<file path="config.mk">
export PLATFORM = ihp-sg13g2
export DESIGN_NAME = enet_rx_queue_cfg_reg
export DESIGN_NICKNAME = d
export VERILOG_FILES = /design/src/rtl/enet_pkg.sv /design/src/rtl/FF_D_with_wen.sv /design/src/rtl/enet_rx_qcfg_slot.sv /design/src/rtl/enet_rx_queue_cfg_reg.sv
export SDC_FILE = /design/constraint.sdc
export NUM_CORES = 1
export LEC_CHECK = 0
export BUFFER_PORTS_ARGS = -buffer_cell sg13g2_buf_1
export CORE_ASPECT_RATIO = 0.7
export CORE_MARGIN = 35
export CORE_UTILIZATION = 60
export CTS_CLUSTER_DIAMETER = 80
export CTS_CLUSTER_SIZE = 5
export DETAILED_ROUTE_END_ITERATION = 7
export PLACE_DENSITY = 0.91
export SLEW_MARGIN = 20
export SYNTH_ARGS = -nofsm -noshare
export SYNTH_HDL_FRONTEND = slang
export SYNTH_HIERARCHICAL = 1
export SYNTH_SLANG_ARGS = --single-unit
export TNS_END_PERCENT = 10
</file>
<file path="constraint.sdc">
create_clock -name rx_clk -period 2.6 [get_ports rx_clk]
set_input_delay 0.52 -clock rx_clk [delete_from_list [all_inputs] [get_ports rx_clk]]
set_output_delay 0.52 -clock rx_clk [all_outputs]
set_load 0.02 [all_outputs]
</file>
<file path="src/rtl/enet_pkg.sv">
// Shared definitions for the ENET RX queue configuration bank: register index map,
// CTRL bit positions, the per-queue config record and the shadow-write clamp helpers.
package enet_pkg;

  localparam int RSFL_IDX = 0;
  localparam int RSEM_IDX = 1;
  localparam int RAFL_IDX = 2;
  localparam int RAEM_IDX = 3;
  localparam int FTRL_IDX = 4;
  localparam int RDSR_IDX = 5;
  localparam int CTRL_IDX = 6;
  localparam int RSVD_IDX = 7;
  localparam int NUM_IDX  = 8;

  localparam int CTRL_COMMIT_BIT  = 0;
  localparam int CTRL_DISCARD_BIT = 1;

  localparam logic [7:0] RAEM_MIN = 8'd4;

  typedef enum logic {Q_IDLE, Q_PEND} qstate_t;

  typedef struct packed {
    logic [7:0]  rsfl;
    logic [4:0]  rsem_stat;
    logic [7:0]  rsem_rx;
    logic [7:0]  rafl;
    logic [7:0]  raem;
    logic [13:0] ftrl;
    logic [31:0] rdsr;
  } qcfg_t;

  // Level thresholds stay DEPTH-4 below full; FIFOs deeper than 256 just saturate the 8-bit field.
  function automatic logic [7:0] level_bound(input int fifo_aw);
    if (fifo_aw <= 8) return 8'((1 << fifo_aw) - 4);
    return 8'hff;
  endfunction

  function automatic logic [7:0] clamp_max(input logic [7:0] v, input logic [7:0] bound);
    return (v > bound) ? bound : v;
  endfunction

  function automatic logic [7:0] clamp_rsfl(input logic [7:0] v, input logic [7:0] bound);
    return (v == 8'd0) ? 8'd0 : clamp_max(v, bound);
  endfunction

  function automatic logic [7:0] clamp_raem(input logic [7:0] v);
    return (v < RAEM_MIN) ? RAEM_MIN : v;
  endfunction

  function automatic qcfg_t cfg_reset(input int fifo_aw, input logic [13:0] ftrl_rst);
    qcfg_t c;
    c      = '0;
    c.rafl = level_bound(fifo_aw);
    c.raem = RAEM_MIN;
    c.ftrl = ftrl_rst;
    return c;
  endfunction

endpackage

</file>
<file path="src/rtl/FF_D_with_wen.sv">
// Generic D register with write enable and asynchronous active-low reset to a parameterised value.
module FF_D_with_wen #(
  parameter int           W   = 1,
  parameter logic [W-1:0] RST = '0
) (
  input  logic         clk,
  input  logic         rst_n,
  input  logic         wen,
  input  logic [W-1:0] d,
  output logic [W-1:0] q
);

  always_ff @(posedge clk or negedge rst_n) begin
    if (!rst_n) q <= RST;
    else if (wen) q <= d;
  end

endmodule

</file>
<file path="src/rtl/enet_rx_qcfg_slot.sv">
// One RX queue's configuration slot: clamped shadow copy, atomically committed active copy,
// IDLE/PEND commit FSM and the registered FIFO-level flags.
module enet_rx_qcfg_slot
  import enet_pkg::*;
#(
  parameter int          FIFO_AW  = 7,
  parameter logic [13:0] FTRL_RST = 14'h7ff
) (
  input  logic                    rx_clk,
  input  logic                    rst_n,
  input  logic [CTRL_IDX:0]       wsel,
  input  logic [31:0]             wdata,
  input  logic                    rx_idle,
  input  logic [FIFO_AW:0]        level,
  output logic [NUM_IDX*32-1:0]   rd_words,
  output logic [7:0]              rsfl,
  output logic [4:0]              rsem_stat,
  output logic [7:0]              rsem_rx,
  output logic [7:0]              rafl,
  output logic [7:0]              raem,
  output logic [13:0]             ftrl,
  output logic [31:0]             rdsr,
  output logic                    cfg_pending,
  output logic                    cfg_applied,
  output logic                    almost_full,
  output logic                    almost_empty,
  output logic                    sect_full
);

  localparam logic [7:0]    BOUND   = level_bound(FIFO_AW);
  localparam qcfg_t         CFG_RST = cfg_reset(FIFO_AW, FTRL_RST);
  localparam int            CW      = (FIFO_AW + 2 > 9) ? FIFO_AW + 2 : 9;
  localparam logic [CW-1:0] DEPTH_C = CW'(2 ** FIFO_AW);

  qcfg_t         shadow, shadow_d, active_q;
  logic          shadow_wen, commit, discard, apply;
  qstate_t       state, state_d;
  logic          applied_q, af_q, ae_q, sf_q;
  logic [CW-1:0] lvl;

  // DISCARD dominates COMMIT when both bits arrive in one write.
  assign discard    = wsel[CTRL_IDX] & wdata[CTRL_DISCARD_BIT];
  assign commit     = wsel[CTRL_IDX] & wdata[CTRL_COMMIT_BIT] & ~wdata[CTRL_DISCARD_BIT];
  assign shadow_wen = (|wsel[RDSR_IDX:RSFL_IDX]) | discard;

  always_comb begin
    shadow_d = shadow;
    if (wsel[RSFL_IDX]) shadow_d.rsfl = clamp_rsfl(wdata[7:0], BOUND);
    if (wsel[RSEM_IDX]) begin
      shadow_d.rsem_stat = wdata[20:16];
      shadow_d.rsem_rx   = wdata[7:0];
    end
    if (wsel[RAFL_IDX]) shadow_d.rafl = clamp_max(wdata[7:0], BOUND);
    if (wsel[RAEM_IDX]) shadow_d.raem = clamp_raem(wdata[7:0]);
    if (wsel[FTRL_IDX]) shadow_d.ftrl = wdata[13:0];
    if (wsel[RDSR_IDX]) shadow_d.rdsr = {wdata[31:3], 3'b000};
    if (discard)        shadow_d = active_q;
  end

  FF_D_with_wen #(.W($bits(qcfg_t)), .RST(CFG_RST)) u_shadow (
    .clk(rx_clk), .rst_n(rst_n), .wen(shadow_wen), .d(shadow_d), .q(shadow)
  );

  // Active copy samples the shadow as it stood before any same-cycle shadow write.
  FF_D_with_wen #(.W($bits(qcfg_t)), .RST(CFG_RST)) u_active (
    .clk(rx_clk), .rst_n(rst_n), .wen(apply), .d(shadow), .q(active_q)
  );

  always_ff @(posedge rx_clk or negedge rst_n) begin
    if (!rst_n) begin
      state     <= Q_IDLE;
      applied_q <= 1'b0;
    end else begin
      state     <= state_d;
      applied_q <= apply;
    end
  end

  always_comb begin
    state_d = state;
    apply   = 1'b0;
    case (state)
      Q_IDLE: if (commit) state_d = Q_PEND;
      Q_PEND: begin
        if (!discard && rx_idle) begin
          apply   = 1'b1;
          state_d = Q_IDLE;
        end
      end
      default: state_d = Q_IDLE;
    endcase
    if (discard) state_d = Q_IDLE;
  end

  assign lvl = CW'(level);

  always_ff @(posedge rx_clk or negedge rst_n) begin
    if (!rst_n) begin
      af_q <= 1'b0;
      ae_q <= 1'b0;
      sf_q <= 1'b0;
    end else begin
      af_q <= lvl >= (DEPTH_C - CW'(active_q.rafl));
      ae_q <= lvl <= CW'(active_q.raem);
      sf_q <= (active_q.rsfl != 8'd0) && (lvl >= CW'(active_q.rsfl));
    end
  end

  always_comb begin
    rd_words = '0;
    rd_words[RSFL_IDX*32 +: 32] = {24'd0, shadow.rsfl};
    rd_words[RSEM_IDX*32 +: 32] = {11'd0, shadow.rsem_stat, 8'd0, shadow.rsem_rx};
    rd_words[RAFL_IDX*32 +: 32] = {24'd0, shadow.rafl};
    rd_words[RAEM_IDX*32 +: 32] = {24'd0, shadow.raem};
    rd_words[FTRL_IDX*32 +: 32] = {18'd0, shadow.ftrl};
    rd_words[RDSR_IDX*32 +: 32] = shadow.rdsr;
    rd_words[CTRL_IDX*32 +: 32] = {31'd0, cfg_pending};
  end

  assign cfg_pending  = (state == Q_PEND);
  assign cfg_applied  = applied_q;
  assign almost_full  = af_q;
  assign almost_empty = ae_q;
  assign sect_full    = sf_q;
  assign rsfl         = active_q.rsfl;
  assign rsem_stat    = active_q.rsem_stat;
  assign rsem_rx      = active_q.rsem_rx;
  assign rafl         = active_q.rafl;
  assign raem         = active_q.raem;
  assign ftrl         = active_q.ftrl;
  assign rdsr         = active_q.rdsr;

endmodule

</file>
<file path="src/rtl/enet_rx_queue_cfg_reg.sv">
// Multi-queue ENET RX threshold/config register bank: address decode to per-queue slots
// and a registered read mux over the shadow values.
module enet_rx_queue_cfg_reg
  import enet_pkg::*;
#(
  parameter int          NUM_Q    = 2,
  parameter int          FIFO_AW  = 7,
  parameter logic [13:0] FTRL_RST = 14'h7ff,
  localparam int         QW       = (NUM_Q > 1) ? $clog2(NUM_Q) : 1,
  localparam int         ADDR_W   = QW + 3
) (
  input  logic                       rx_clk,
  input  logic                       rst_n,
  input  logic                       reg_wen,
  input  logic [ADDR_W-1:0]          reg_waddr,
  input  logic [31:0]                reg_wdata,
  input  logic [ADDR_W-1:0]          reg_raddr,
  output logic [31:0]                reg_rdata,
  input  logic [NUM_Q-1:0]           rx_idle,
  input  logic [NUM_Q*(FIFO_AW+1)-1:0] rx_fifo_level,
  output logic [NUM_Q*8-1:0]         rsfl,
  output logic [NUM_Q*5-1:0]         rsem_stat,
  output logic [NUM_Q*8-1:0]         rsem_rx,
  output logic [NUM_Q*8-1:0]         rafl,
  output logic [NUM_Q*8-1:0]         raem,
  output logic [NUM_Q*14-1:0]        ftrl,
  output logic [NUM_Q*32-1:0]        rdsr,
  output logic [NUM_Q-1:0]           cfg_pending,
  output logic [NUM_Q-1:0]           cfg_applied,
  output logic [NUM_Q-1:0]           almost_full,
  output logic [NUM_Q-1:0]           almost_empty,
  output logic [NUM_Q-1:0]           sect_full
);

  logic [QW-1:0]           wq, rq;
  logic [2:0]              widx, ridx;
  logic [NUM_IDX*32-1:0]   slot_words [NUM_Q];
  logic [31:0]             rdata_d;

  assign wq   = reg_waddr[ADDR_W-1:3];
  assign widx = reg_waddr[2:0];
  assign rq   = reg_raddr[ADDR_W-1:3];
  assign ridx = reg_raddr[2:0];

  // Queues beyond NUM_Q have no slot, so their writes fall away and reads stay zero.
  for (genvar g = 0; g < NUM_Q; g++) begin : g_slot
    logic [CTRL_IDX:0] wsel;

    always_comb begin
      wsel = '0;
      for (int i = 0; i <= CTRL_IDX; i++)
        wsel[i] = reg_wen && (wq == QW'(g)) && (widx == 3'(i));
    end

    enet_rx_qcfg_slot #(.FIFO_AW(FIFO_AW), .FTRL_RST(FTRL_RST)) u_slot (
      .rx_clk       (rx_clk),
      .rst_n        (rst_n),
      .wsel         (wsel),
      .wdata        (reg_wdata),
      .rx_idle      (rx_idle[g]),
      .level        (rx_fifo_level[g*(FIFO_AW+1) +: FIFO_AW+1]),
      .rd_words     (slot_words[g]),
      .rsfl         (rsfl[g*8 +: 8]),
      .rsem_stat    (rsem_stat[g*5 +: 5]),
      .rsem_rx      (rsem_rx[g*8 +: 8]),
      .rafl         (rafl[g*8 +: 8]),
      .raem         (raem[g*8 +: 8]),
      .ftrl         (ftrl[g*14 +: 14]),
      .rdsr         (rdsr[g*32 +: 32]),
      .cfg_pending  (cfg_pending[g]),
      .cfg_applied  (cfg_applied[g]),
      .almost_full  (almost_full[g]),
      .almost_empty (almost_empty[g]),
      .sect_full    (sect_full[g])
    );
  end

  always_comb begin
    rdata_d = '0;
    for (int q = 0; q < NUM_Q; q++)
      if (rq == QW'(q)) rdata_d = slot_words[q][ridx*32 +: 32];
  end

  always_ff @(posedge rx_clk or negedge rst_n) begin
    if (!rst_n) reg_rdata <= '0;
    else        reg_rdata <= rdata_d;
  end

endmodule

</file>
== Yosys cells after proc, flatten, opt, wreduce, memory -nomap -nowiden ==
Index checks and enable logic that the tools add are counted.

* Equality and inequality tests: 6
* Reductions and logical operators: 52
* Add/subtract/negate cells: 2
* Muxes and demuxes: 30
* Shift-type cells: 2
* Order comparisons: 8
* Bitwise logic cells: 12

{| class="wikitable"
|+ Operators by type and width
! operator !! number
|-
| $shiftx 256x9->32 || 2
|-
| $mux 83 || 2
|-
| $mux 32 || 3
|-
| $mux 8 || 9
|-
| $mux 14 || 2
|-
| $mux 13 || 2
|-
| $reduce_and 2->1 || 12
|-
| $reduce_bool 2->1 || 12
|-
| $logic_and 1x1->1 || 20
|-
| $ge 8x9->1 || 2
|-
| $sub 8x8->9 const A || 2
|-
| $ge 8x8->1 || 2
|-
| $le 8x8->1 || 2
|-
| $reduce_bool 8->1 || 2
|-
| $reduce_or 6->1 || 2
|-
| $mux 1 || 10
|-
| $eq 3x3->1 const B || 3
|-
| $gt 8x7->1 const B || 1
|-
| $logic_not 8->1 || 1
|-
| $lt 8x3->1 const B || 1
|-
| $and 1x1->1 || 6
|-
| $eq 3x2->1 const B || 2
|-
| $not 1->1 || 4
|-
| $pmux 1 s2 || 2
|-
| other kinds (4) || 6
|}

* Word-level logic and storage cells: 137
* Input port bits: 61
* Output and inout bits: 208
* Register bits: 374

== Depth between registers and ports, before layout ==
Gate-level depths: netlist of the first run.

* Word-level depth: 9
* Gate-level depth with buffers: 13
* Mapped depth without buffers: 8

== Hierarchy ==
Netlist of the first run, hierarchy kept.

{| class="wikitable"
|+ Modules (own cells, without submodules)
! module !! times used !! area each (um2) !! cells each !! sequential area each (um2)
|-
| FF_D_with_wen || 4 || 6058.3 || 211 || 4066.1
|-
| enet_rx_qcfg_slot || 2 || 5734.9 || 659 || 244.9
|-
| enet_rx_queue_cfg_reg || 1 || 8559.7 || 330 || 1567.6
|}

== Worst setup path after synthesis of the first run ==
OpenSTA, ideal clock, no wires.

* Kind: in2reg
* From: in reg_waddr[2]
* To: reg g_slot[1].u_slot.u_shadow.q[80]
* Path buffers: 5
* Data required time: 2.482 ns
* Stages on the path: 10
* Setup slack: 0.722 ns
* Data arrival time: 1.760 ns
* Setup time: 0.118 ns
* Cell sequence: buf_1 -> nand2b_1 -> nor3_1 -> buf_1 -> buf_1 -> nor4_1 -> nand3b_1 -> buf_16 -> buf_16 -> mux2_1

* Word-level cells in the longest chain between the ends: 5
* Elaborated cells on any way between the ends: 20
* Those cells by class: eq/ne: 6; mux: 1; bitwise: 2; reduce/logical: 11

{| class="wikitable"
|+ RTL lines
! item !! RTL line !! text
|-
| start: declaration || enet_rx_queue_cfg_reg.sv:15 || <nowiki>input logic [ADDR_W-1:0] reg_waddr,</nowiki>
|-
| $eq 3x1->1 || enet_rx_queue_cfg_reg.sv:52 || <nowiki>wsel[i] = reg_wen && (wq == QW'(g)) && (widx == 3'(i));</nowiki>
|-
| $logic_and 1x1->1 || enet_rx_queue_cfg_reg.sv:52 ||
|-
| net g_slot[1].wsel[1] || enet_rx_queue_cfg_reg.sv:47 || <nowiki>logic [CTRL_IDX:0] wsel;</nowiki>
|-
| $reduce_or 6->1 || enet_rx_qcfg_slot.sv:44 || <nowiki>assign shadow_wen = (|wsel[RDSR_IDX:RSFL_IDX]) | discard;</nowiki>
|-
| $or 1x1->1 || enet_rx_qcfg_slot.sv:44 ||
|-
| net g_slot[1].u_slot.shadow_wen || enet_rx_qcfg_slot.sv:36 || <nowiki>logic shadow_wen, commit, discard, apply;</nowiki>
|-
| $reduce_and 2->1 (no line) || -- ||
|-
| end signal: assignment || FF_D_with_wen.sv:14 || <nowiki>if (!rst_n) q <= RST;</nowiki>
|-
| end signal: assignment || FF_D_with_wen.sv:15 || <nowiki>else if (wen) q <= d;</nowiki>
|-
| end: declaration || FF_D_with_wen.sv:10 || <nowiki>output logic [W-1:0] q</nowiki>
|}

The timed path passes the listed nets, and every way through them passes these cells.
A chain may end at the register's enable or synchronous reset.

== Worst setup path in the final report of the first run ==
* From: in reg_waddr[2]
* To: reg g_slot[0].u_slot.u_shadow.q[71]

* Word-level cells in the longest chain between the ends: 5
* Elaborated cells on any way between the ends: 20
* Those cells by class: eq/ne: 6; mux: 1; bitwise: 2; reduce/logical: 11

{| class="wikitable"
|+ RTL lines
! item !! RTL line
|-
| $eq 3x1->1 (*) || enet_rx_queue_cfg_reg.sv:52
|-
| $logic_and 1x1->1 (*) || enet_rx_queue_cfg_reg.sv:52
|-
| net g_slot[0].wsel[1] || enet_rx_queue_cfg_reg.sv:47
|-
| $reduce_or 6->1 || enet_rx_qcfg_slot.sv:44
|-
| $or 1x1->1 || enet_rx_qcfg_slot.sv:44
|-
| $reduce_and 2->1 (no line) (*) || --
|-
| end signal: assignment || FF_D_with_wen.sv:14
|-
| end signal: assignment || FF_D_with_wen.sv:15
|-
| end: declaration || FF_D_with_wen.sv:10
|}

The timed path passes the listed nets; every way through them passes the cells marked *.

==> impl_metrics.json, run 1 <==
{
  "overflow": 0,
  "post-dp-hpwl_mm": 85.0,
  "tap_cells": 0,
  "max_freq_mhz": 488,
  "clock_latency_ns": 0.32,
  "ys.flop_type": "dfrbpq_1",
  "rr_startpoint": "g_slot[0].u_slot/cfg_pending$_DFF_PN0_",
  "routabilityCongestion": 0.566,
  "leakage_nw": 1830,
  "netlist_top_cells_count": "409 x buf_1, 374 x dfrbpq_1, 264 x mux2_1, 217 x nand2_1, 210 x a21oi_1",
  "drc": 0,
  "yosysSeqAreaShare_pct": 41.4,
  "htreeDepth": 4,
  "reg2reg_to": "g_slot[0].u_slot/u_active/q[54]$_DFFE_PN0P_",
  "ys.warnings.count": 9,
  "hold_end": "g_slot[1].u_slot/u_shadow/q[38]$_DFFE_PN1P_",
  "syn_inst": 2492,
  "holdCritStartpoint": "g_slot[1].u_slot/u_shadow/q[38]$_DFFE_PN1P_",
  "final_util_pct": 68.7,
  "metal2_usage_pct": 29.0,
  "worstPathRequired_ns": 2.79,
  "dieArea_um2": 117000,
  "finalNetCount": 3056,
  "avgSynthCellArea_um2": 17.8,
  "core-area_um2": 72400,
  "synth_most_common_cell": "buf_1",
  "routedWlPerCell_um": 36.9,
  "start_util_pct": 61.2,
  "antenna_cells": 0,
  "period_minus_slack_ns": 2.05,
  "stdcell_count": 3000,
  "outcome": "finished, violations left",
  "rrSetupSlack_ns": 1.15,
  "crit_path_end_kind": "flop",
  "hold_viol": 0,
  "p_int_w": 0.0166,
  "routed_wl_mm": 111,
  "antenna_found_initial": 0,
  "finalCritPeriodShare_pct": 78.8,
  "grt_pass1_vias": 19823,
  "critPathArrivalTime_ns": 2.24,
  "first_iter_violations": 1657,
  "dp.cells": 2900,
  "via_count": 20602,
  "cts_setup_buffers": 0,
  "path_clk_slew_ns": 0.02,
  "syn_to_final_growth_pct": 12.3,
  "sequentialPowerShare_pct": 47.0,
  "grt_use_total_pct": 11.8,
  "worst_slew_pin_slew_ns": 0.582,
  "drv_fanout": 1,
  "port_buffers": 268,
  "clock-root-buffer": "buf_16",
  "die_h_um": 297,
  "finalMaxSlewViolations": 0,
  "finClkSkew_ns": 0.0101,
  "synth_cell_types": 33,
  "cts_tree": "built",
  "grt_use_metal3_pct": 18.4,
  "yosys.area.top_type": "dfrbpq_1",
  "metal4_usage_pct": 0.942,
  "grt.busiest_layer": "Metal2",
  "rsz0062_at_grt": "no",
  "ctsResizeCount": 0,
  "grt_max_degree": 17,
  "grt_first_pass_wirelength_mm": 161,
  "dr.pass1.iters": 5,
  "irDropWorstVdd_mv": 7.20,
  "hold_path_class": "flop to flop",
  "reg2regPathDepth": 4,
  "worstHoldPathCells": 2,
  "max_slew_margin_pct": 76.8,
  "die_w_um": 395,
  "synth_area_leaders": "dfrbpq_1 41%, mux4_1 11%, mux2_1 11%",
  "netSwitchingPower_w": 0.00524,
  "ioPinCount": 269,
  "violations": "fanout limit",
  "synth_seq_cells": 374,
  "critPathKind": "input pin to flop",
  "pwr-share-comb_pct": 18.1,
  "cts_made_buffers": 93,
  "cp_max_fo": 8,
  "cts_buffer_depth": 3,
  "drive_above_1_share_pct": 4.70,
  "p_sw_share_pct": 24.0,
  "post_synth_instance_area_um2": 44300,
  "drv_cap": 0,
  "rows": 59,
  "holdBufCountCts": 0,
  "via_per_inst": 6.87,
  "cts_sinks": 374,
  "synth_top_area_share_pct": 41.4,
  "final_antenna_net_count": 0,
  "power.density_nw_per_um2": 440,
  "clkPwrFrac_pct": 34.9,
  "worstSetupStartpointType": "input pin",
  "final.setup.tns_ns": 0,
  "setup_violations": 0
}
-- power by group through the flow --
stage	clock, W	combinational, W	sequential [W]
6_report	0.00764	0.00396	0.0103
5_1_grt	0.00786	0.00426	0.0104
4_1_cts	0.00762	0.00390	0.0103
3_5_place_dp	0	0.00382	0.0103
3_3_place_gp	0	0.00368	0.0102
2_1_floorplan	0	0.00260	0.0102
-- worst max-delay path by stage --
stage,slack (ns),startpoint,cells after the start,to
floorplan,0.72,reg_waddr[2],10,g_slot[1].u_slot/u_shadow/q[80]$_DFFE_PN0P_
global placement,0.41,reg_waddr[2],9,g_slot[1].u_slot/u_shadow/q[15]$_DFFE_PN0P_
finish,0.55,reg_waddr[2],12,g_slot[0].u_slot/u_shadow/q[71]$_DFFE_PN0P_
CTS,0.65,reg_waddr[2],9,g_slot[1].u_slot/u_shadow/q[11]$_DFFE_PN0P_
detailed placement,0.33,reg_waddr[2],12,g_slot[0].u_slot/u_shadow/q[71]$_DFFE_PN0P_
global route,0.46,reg_waddr[2],11,g_slot[1].u_slot/u_shadow/q[34]$_DFFE_PN1P_
-- state kept, by name, indices dropped and copies added (netlist names) --
signal                      count
g_slot.u_slot/almost_empty      2
g_slot.u_slot/almost_full       2
g_slot.u_slot/cfg_applied       2
g_slot.u_slot/cfg_pending       2
g_slot.u_slot/sect_full         2
g_slot.u_slot/u_active/q      166
g_slot.u_slot/u_shadow/q      166
reg_rdata                      32
-- stage by stage --
stage                     setup slack [ns]  total power (W)  cell area (µm²)  hold slack, ns
after floorplan                      0.722           0.0128            46700           0.281
after global placement               0.410           0.0139            45300           0.291
after detailed placement             0.326           0.0141            45300           0.293
after CTS                            0.653           0.0218            49700           0.302
after global routing                 0.463           0.0225            49700           0.316
final                                0.552           0.0219            49700           0.301
-- cell families (layout without fill, tap and decap cells) --
group,Yosys count,in the layout,synth area share [%]
AO/OA/AOI/OAI,510,510,11.0
XOR/XNOR,8,8,0.262
buffers and inverters,636,802,14.7
flip-flops,374,374,41.4
multiplexers,392,392,21.8
other,2,344,0.0328
AND/OR/NAND/NOR,570,570,10.7
-- per-layer routing --
metal / wire (µm) / part of all wire [%]
Metal5: 477 / 0.43
Metal4: 8610 / 7.8
Metal3: 47200 / 43
Metal2: 54300 / 49
-- cell type report --
cell class              count  area, µm²
clock buffers              98       4420
fillers                  2959      22600
flip-flops and latches    374      18300
repair buffers            594       4490
multi-input cells        1480      19400
inverters                 108        588
tie cells                 344       2500
clock inverters             2       12.7
-- worst max-delay path: stages --
cell and delay, ns:
buf_1 0.08, buf_1 0.13, nand2b_1 0.13, nor3_1 0.16
buf_1 0.25, buf_1 0.19, buf_1 0.20, buf_1 0.20
nor2b_1 0.07, a21oi_1 0.10, o21ai_1 0.08, mux2_1 0.13
-- placed cells by master, fill, tap and decap left out --
| cell type | Yosys | final |
|---|---|---|
| and4_1 | 2 | 2 |
| nand2b_1 | 37 | 37 |
| xnor2_1 | 8 | 8 |
| inv_1 | 108 | 109 |
| nor4_1 | 10 | 10 |
| buf_1 | 409 | 558 |
| buf_8 | 18 | 7 |
| nand4_1 | 14 | 14 |
| nor4_2 | 2 | 2 |
| nor3_1 | 16 | 16 |
| buf_4 | 6 | 4 |
| inv_2 | 0 | 1 |
| nand2_2 | 2 | 2 |
| nand3b_1 | 13 | 13 |
| tielo | 2 | 344 |
| or3_1 | 2 | 2 |
| nor3_2 | 2 | 2 |
| o21ai_1 | 196 | 196 |
| a22oi_1 | 86 | 86 |
| buf_2 | 51 | 26 |
| a21oi_1 | 210 | 210 |
| nor2_1 | 109 | 109 |
| a21o_1 | 4 | 4 |
| and2_1 | 17 | 17 |
| mux4_1 | 128 | 128 |
| buf_16 | 44 | 97 |
| nand2_1 | 217 | 217 |
| and3_1 | 4 | 4 |
| nand3_1 | 1 | 1 |
| a221oi_1 | 14 | 14 |
| or2_1 | 2 | 2 |
| dfrbpq_1 | 374 | 374 |
| nor2b_1 | 120 | 120 |
| mux2_1 | 264 | 264 |
No activity file was read; power rests on OpenSTA's default activity.
==> run 2, diff against run 1 <==
==> constraint.sdc (replaced) <==
create_clock -name rx_clk -period 1.95 [get_ports rx_clk]
set_input_delay 0.39 -clock rx_clk [delete_from_list [all_inputs] [get_ports rx_clk]]
set_output_delay 0.39 -clock rx_clk [all_outputs]
set_load 0.02 [all_outputs]
==> run 2 against run 1 <==
Against the previous run:
- critical endpoint is now g_slot[0].u_slot/u_shadow/q[69]$_DFFE_PN0P_
- combinational power increased by 35%
- global-route usage grew 0.58 points
- non-clock buffer count increased by 42
- die area did not move
- sequential share of layout area decreased by 0.45 points
- worst hold slack lost 0.0025 ns
- power is 33% higher
- largest cell class unchanged
- register-to-register slack got worse by 0.56 ns
- clock power grew 32%
- flip-flop and latch count stayed put
- sequential power is 33% higher
- the flow still finishes with violations (fanout limit)
- count of clock-buffer cells in the layout shrank 1
- largest power group unchanged
==> impl_metrics.json, run 2 (synthesis gave the netlist of run 1 again) <==
{
  "outcome": "finished, violations left",
  "cpPeakStageDelay_ns": 0.21,
  "ctsResizeCount": 0,
  "via_count": 21201,
  "power.density_nw_per_um2": 580,
  "final_common_cell": "buf_1",
  "dieArea_um2": 117000,
  "via_per_inst": 6.97,
  "drv_fanout": 1,
  "drive_above_1_share_pct": 6.45,
  "finalNetCount": 3097,
  "syn_to_final_growth_pct": 13.7,
  "routed_wl_mm": 116,
  "metal2_length_mm": 54.4,
  "p_sw_share_pct": 24.1,
  "sequentialPowerShare_pct": 46.9,
  "cp_max_fo": 8,
  "port_buffers": 268,
  "grt_pass1_vias": 20383,
  "grt_max_degree": 17,
  "die_h_um": 297,
  "holdBufCountCts": 0,
  "critPathArrivalTime_ns": 1.88,
  "fillCellCount": 2905,
  "cts_setup_buffers": 0,
  "setup_violations": 0,
  "overflow": 0,
  "grt.busiest_layer": "Metal2",
  "max_slew_margin_pct": 79.4,
  "start_util_pct": 61.2,
  "drv_cap": 0,
  "final_util_pct": 69.6,
  "die_w_um": 395,
  "antenna_cells": 0,
  "p_int_w": 0.0222,
  "netSwitchingPower_w": 0.00704,
  "final_cell_mix": "543 x buf_1, 374 x dfrbpq_1, 344 x tielo",
  "grt_use_total_pct": 12.4,
  "leakage_nw": 1800,
  "clock_latency_ns": 0.33,
  "metal3_wirelength_mm": 48.7,
  "antenna_found_initial": 0,
  "crit_path_end_kind": "flop",
  "slowest_stage": "buf_1",
  "tap_cells": 0,
  "post-dp-hpwl_mm": 87.2,
  "final_antenna_net_count": 0,
  "power.total_w": 0.0292,
  "rows": 59,
  "crit_chain": "buf_1 -> nand2b_1 -> nor2_1 -> and2_1 -> buf_2 -> buf_1 -> buf_1 -> nand2_1 -> o21ai_1 -> mux2_1",
  "metal2_usage_pct": 30.1,
  "setup_slack_ns": 0.273,
  "clock-root-buffer": "buf_16",
  "dr.pass1.iters": 5,
  "first_iter_violations": 1888,
  "finClkSkew_ns": 0.0170,
  "grt_first_pass_wirelength_mm": 167,
  "regArea_um2": 18300,
  "hold_viol": 0,
  "violations": "fanout limit",
  "finalMaxSlewViolations": 0,
  "multi_input_area_um2": 19400,
  "critPathKind": "input pin to flop",
  "cts_buffer_depth": 3,
  "hold_path_class": "flop to flop",
  "grt_use_metal3_pct": 19.0,
  "ioPinCount": 269,
  "finalCritPeriodShare_pct": 86.0,
  "cpMostUsedCell": "buf_1",
  "pwr-share-comb_pct": 18.3,
  "wl_metal4_mm": 12.1,
  "htreeDepth": 4,
  "cts_tree": "built",
  "path_clk_slew_ns": 0.02,
  "cts_made_buffers": 92,
  "dp.cells": 2942,
  "stdcell_count": 3040,
  "metal4_usage_pct": 1.69,
  "routedWlPerCell_um": 38.0,
  "largest_registers": "g_slot.u_slot/u_active/q: 166 flops, g_slot.u_slot/u_shadow/q: 166 flops, reg_rdata: 32 flops",
  "core-area_um2": 72400,
  "worstSetupStartpointType": "input pin",
  "final.setup.tns_ns": 0,
  "rsz0062_at_grt": "no",
  "worstPathRequired_ns": 2.16,
  "period_minus_slack_ns": 1.68,
  "max_freq_mhz": 596,
  "routabilityCongestion": 0.555,
  "cts_sinks": 374,
  "clkPwrFrac_pct": 34.7,
  "worst_slew_pin_slew_ns": 0.517,
  "pre_cts_ws_ns": 0.0795,
  "drc": 0,
  "irDropWorstVdd_mv": 11.7
}
[run 2: changes by cell type in the layout (fill, tap and decap cells not counted)]
cell	before	now
buf_2	26	65
buf_1	558	543
buf_8	7	22
buf_4	4	6
inv_2	1	0
[run 2: worst paths after layout]
path / start / end / slack [ns] / depth (start not counted)
worst max-delay path: reg_waddr[0] / g_slot[0].u_slot/u_shadow/q[69]$_DFFE_PN0P_ / 0.27 / 10
worst min-delay path: g_slot[0].u_slot/u_shadow/q[42]$_DFFE_PN1P_ / g_slot[0].u_slot/u_shadow/q[42]$_DFFE_PN1P_ / 0.30 / 2
worst max register to register: g_slot[0].u_slot/u_active/q[56]$_DFFE_PN1P_ / g_slot[0].u_slot/almost_full$_DFF_PN0_ / 0.59 / 7
worst min register to register: g_slot[0].u_slot/u_shadow/q[42]$_DFFE_PN1P_ / g_slot[0].u_slot/u_shadow/q[42]$_DFFE_PN1P_ / 0.30 / 2
max in group asynchronous: rst_n / g_slot[0].u_slot/u_active/q[74]$_DFFE_PN0P_ / 0.74 / 6
min in group asynchronous: rst_n / g_slot[1].u_slot/u_shadow/q[4]$_DFFE_PN0P_ / 0.66 / 2
[run 2: cell type report]
class,instances,area share (%)
multi-input cells,1480,38.5
flip-flops and latches,374,36.4
repair buffers,636,10.2
clock buffers,97,8.74
tie cells,344,4.96
inverters,108,1.17
clock inverters,1,0.0108
[run 2: metrics by stage]
step | cell area [µm²] | hold WS, ns
floorplan | 46700 | 0.281
global placement | 45900 | 0.291
detailed placement | 45900 | 0.293
CTS | 50400 | 0.250
global route | 50400 | 0.231
finish | 50400 | 0.298
[run 2: power groups by stage]
stage | registers [W] | logic (W) | clock network, W
after floorplan | 0.0136 | 0.00347 | 0
after global placement | 0.0136 | 0.00495 | 0
after detailed placement | 0.0137 | 0.00515 | 0
after CTS | 0.0137 | 0.00529 | 0.0101
after global routing | 0.0138 | 0.00578 | 0.0104
final | 0.0137 | 0.00536 | 0.0101
[run 2: worst max-delay path: cells and delay by family]
kind | cells | cell delay [ns]
buffers and inverters | 4 | 0.67
AO/OA/AOI/OAI | 1 | 0.09
AND/OR/NAND/NOR | 4 | 0.60
multiplexers | 1 | 0.12
[run 2: per-layer routing]
metal | part of all wire (%) | vias up
Metal1 | - | 9563
Metal2 | 47 | 9980
Metal3 | 42 | 1590
Metal4 | 10 | 68
Metal5 | 0.43 | -
==> run 3, diff against run 2 <==
==> constraint.sdc (replaced) <==
create_clock -name rx_clk -period 1.95 [get_ports rx_clk]
set_input_delay 0.195 -clock rx_clk [delete_from_list [all_inputs] [get_ports rx_clk]]
set_output_delay 0.195 -clock rx_clk [all_outputs]
set_load 0.02 [all_outputs]
==> run 3 against run 2 <==
Against the previous run:
- the flow still finishes with violations (fanout limit)
- via count is 0.39% lower
- global-route usage hardly changed
- largest cell class unchanged
- critical path depth down 1
- flip-flop and latch count is the same
- count of clock-buffer cells in the layout rose by 1
- worst hold slack got worse by 0.18 ns
- cell area shrank 0.62%
- wire length rose by 0.24%
- core utilization decreased by 0.43 points
- maximum frequency rose by 3.5%
- sequential power about the same
- power is 0.37% higher
==> impl_metrics.json, run 3 (synthesis gave the netlist of run 1 again) <==
{
  "outcome": "finished, violations left",
  "violations": "fanout limit",
  "grt_pass1_vias": 20295,
  "final_util_pct": 69.1,
  "critPathArrivalTime_ns": 1.81,
  "finalCritPeriodShare_pct": 83.1,
  "worstPathRequired_ns": 2.14,
  "finClkSkew_ns": 0.0112,
  "final_antenna_net_count": 0,
  "via_count": 21119,
  "first_iter_violations": 2063,
  "cts_sinks": 374,
  "final_cell_mix": "542 x buf_1, 374 x dfrbpq_1, 344 x tielo",
  "leakage_nw": 1820,
  "cts_setup_buffers": 0,
  "via_per_inst": 6.99,
  "cts_buffer_depth": 3,
  "final_common_cell": "buf_1",
  "hold_path_class": "input pin to flop",
  "port_buffers": 268,
  "syn_to_final_growth_pct": 13.0,
  "max_freq_mhz": 617,
  "critPathKind": "input pin to flop",
  "critPathTopFamily": "buffers and inverters",
  "cp_num_buf_inv": 4,
  "htreeDepth": 4,
  "hold_viol": 0,
  "post-dp-hpwl_mm": 87.6,
  "core-area_um2": 72400,
  "grt_max_degree": 17,
  "rsz0062_at_grt": "no",
  "rows": 59,
  "cpPeakStageDelay_ns": 0.28,
  "antenna_found_initial": 0,
  "drive_above_1_share_pct": 5.86,
  "period_minus_slack_ns": 1.62,
  "tap_cells": 0,
  "finalNetCount": 3076,
  "worstSetupStartpointType": "input pin",
  "dr.pass1.iters": 5,
  "routed_wl_mm": 116,
  "antenna_cells": 0,
  "irDropWorstVdd_mv": 7.08,
  "largest_registers": "g_slot.u_slot/u_active/q: 166 flops, g_slot.u_slot/u_shadow/q: 166 flops, reg_rdata: 32 flops",
  "overflow": 0,
  "die_h_um": 297,
  "final.setup.tns_ns": 0,
  "grt_use_total_pct": 12.4,
  "drv_fanout": 1,
  "die_w_um": 395,
  "routabilityCongestion": 0.572,
  "grt_first_pass_wirelength_mm": 167,
  "power.total_w": 0.0293,
  "cpMostUsedCell": "buf_1",
  "power.density_nw_per_um2": 586,
  "cts_tree": "built",
  "start_util_pct": 61.2,
  "rrSetupSlack_ns": 0.60,
  "crit_path_end_kind": "flop",
  "drc": 0,
  "dieArea_um2": 117000,
  "clock-root-buffer": "buf_16",
  "drv_cap": 0,
  "ctsResizeCount": 0,
  "crit_chain": "buf_1 -> nand2b_1 -> nor2_1 -> buf_1 -> nand2_1 -> and3_1 -> buf_2 -> buf_1 -> mux2_1",
  "holdBufCountCts": 0,
  "finalMaxSlewViolations": 0,
  "setup_violations": 0,
  "worst_slew_pin_slew_ns": 0.430,
  "ioPinCount": 269,
  "cts_made_buffers": 93,
  "max_slew_margin_pct": 82.9,
  "clock_latency_ns": 0.32,
  "slowest_stage": "and3_1",
  "cp_max_fo": 8,
  "path_clk_slew_ns": 0.02,
  "routedWlPerCell_um": 38.4
}
run 3: changes by cell type in the layout (fill, tap and decap cells not counted), sizes merged:
cell	delta
inv	+1
buf	-21
run 3: through the flow:
stage | setup slack (ns) | hold WS, ns | cells | area [µm²]
floorplan | 0.397 | 0.281 | 2834 | 46700
global placement | 0.192 | 0.290 | 2920 | 45600
detailed placement | 0.132 | 0.293 | 2920 | 45600
CTS | 0.432 | 0.0654 | 3020 | 50000
global route | 0.317 | 0.0933 | 3020 | 50000
finish | 0.330 | 0.119 | 3020 | 50000
run 3: layout make-up:
cell class	count	area, µm²
Sequential cell	374	18300
Fill cell	2944	22300
Multi-Input combinational cell	1480	19400
Tie cell	344	2500
Inverter	108	588
Clock buffer	98	4420
Timing Repair Buffer	614	4790
Clock inverter	2	12.7
run 3: layer usage:
layer	global-route usage, %	routed length, µm	vias up	part of all wire (%)
Metal1	-	-	9509	-
Metal5	0.0871	802	-	0.69
Metal4	1.51	11800	98	10
Metal2	30.4	55000	9886	47
Metal3	18.8	48300	1626	42
run 3: report_power, final:
group | internal, W | switching [W]
sequential | 0.0127 | 0.00103
combinational | 0.00225 | 0.00313
clock | 0.00724 | 0.00296
run 3: worst paths after layout:
check,start,to,depth (start not counted)
hold reg to reg,g_slot[1].u_slot/u_shadow/q[42]$_DFFE_PN1P_,g_slot[1].u_slot/u_shadow/q[42]$_DFFE_PN1P_,2
setup reg to reg,g_slot[0].u_slot/u_active/q[56]$_DFFE_PN1P_,g_slot[0].u_slot/almost_full$_DFF_PN0_,7
setup / recovery,reg_waddr[0],g_slot[1].u_slot/u_active/q[44]$_DFFE_PN0P_,9
max in group asynchronous,rst_n,g_slot[0].u_slot/u_shadow/q[78]$_DFFE_PN0P_,4
hold / removal,rx_fifo_level[15],g_slot[1].u_slot/almost_full$_DFF_PN0_,3
min in group asynchronous,rst_n,reg_rdata[10]$_DFF_PN0_,2
run 3: tightest hold or removal path: cells and delay by family:
| family | cells | cell delay, ns |
|---|---|---|
| buffers and inverters | 1 | 0.08 |
| and+or+nand+nor | 1 | 0.05 |
| AOI/OAI and AO/OA | 1 | 0.05 |
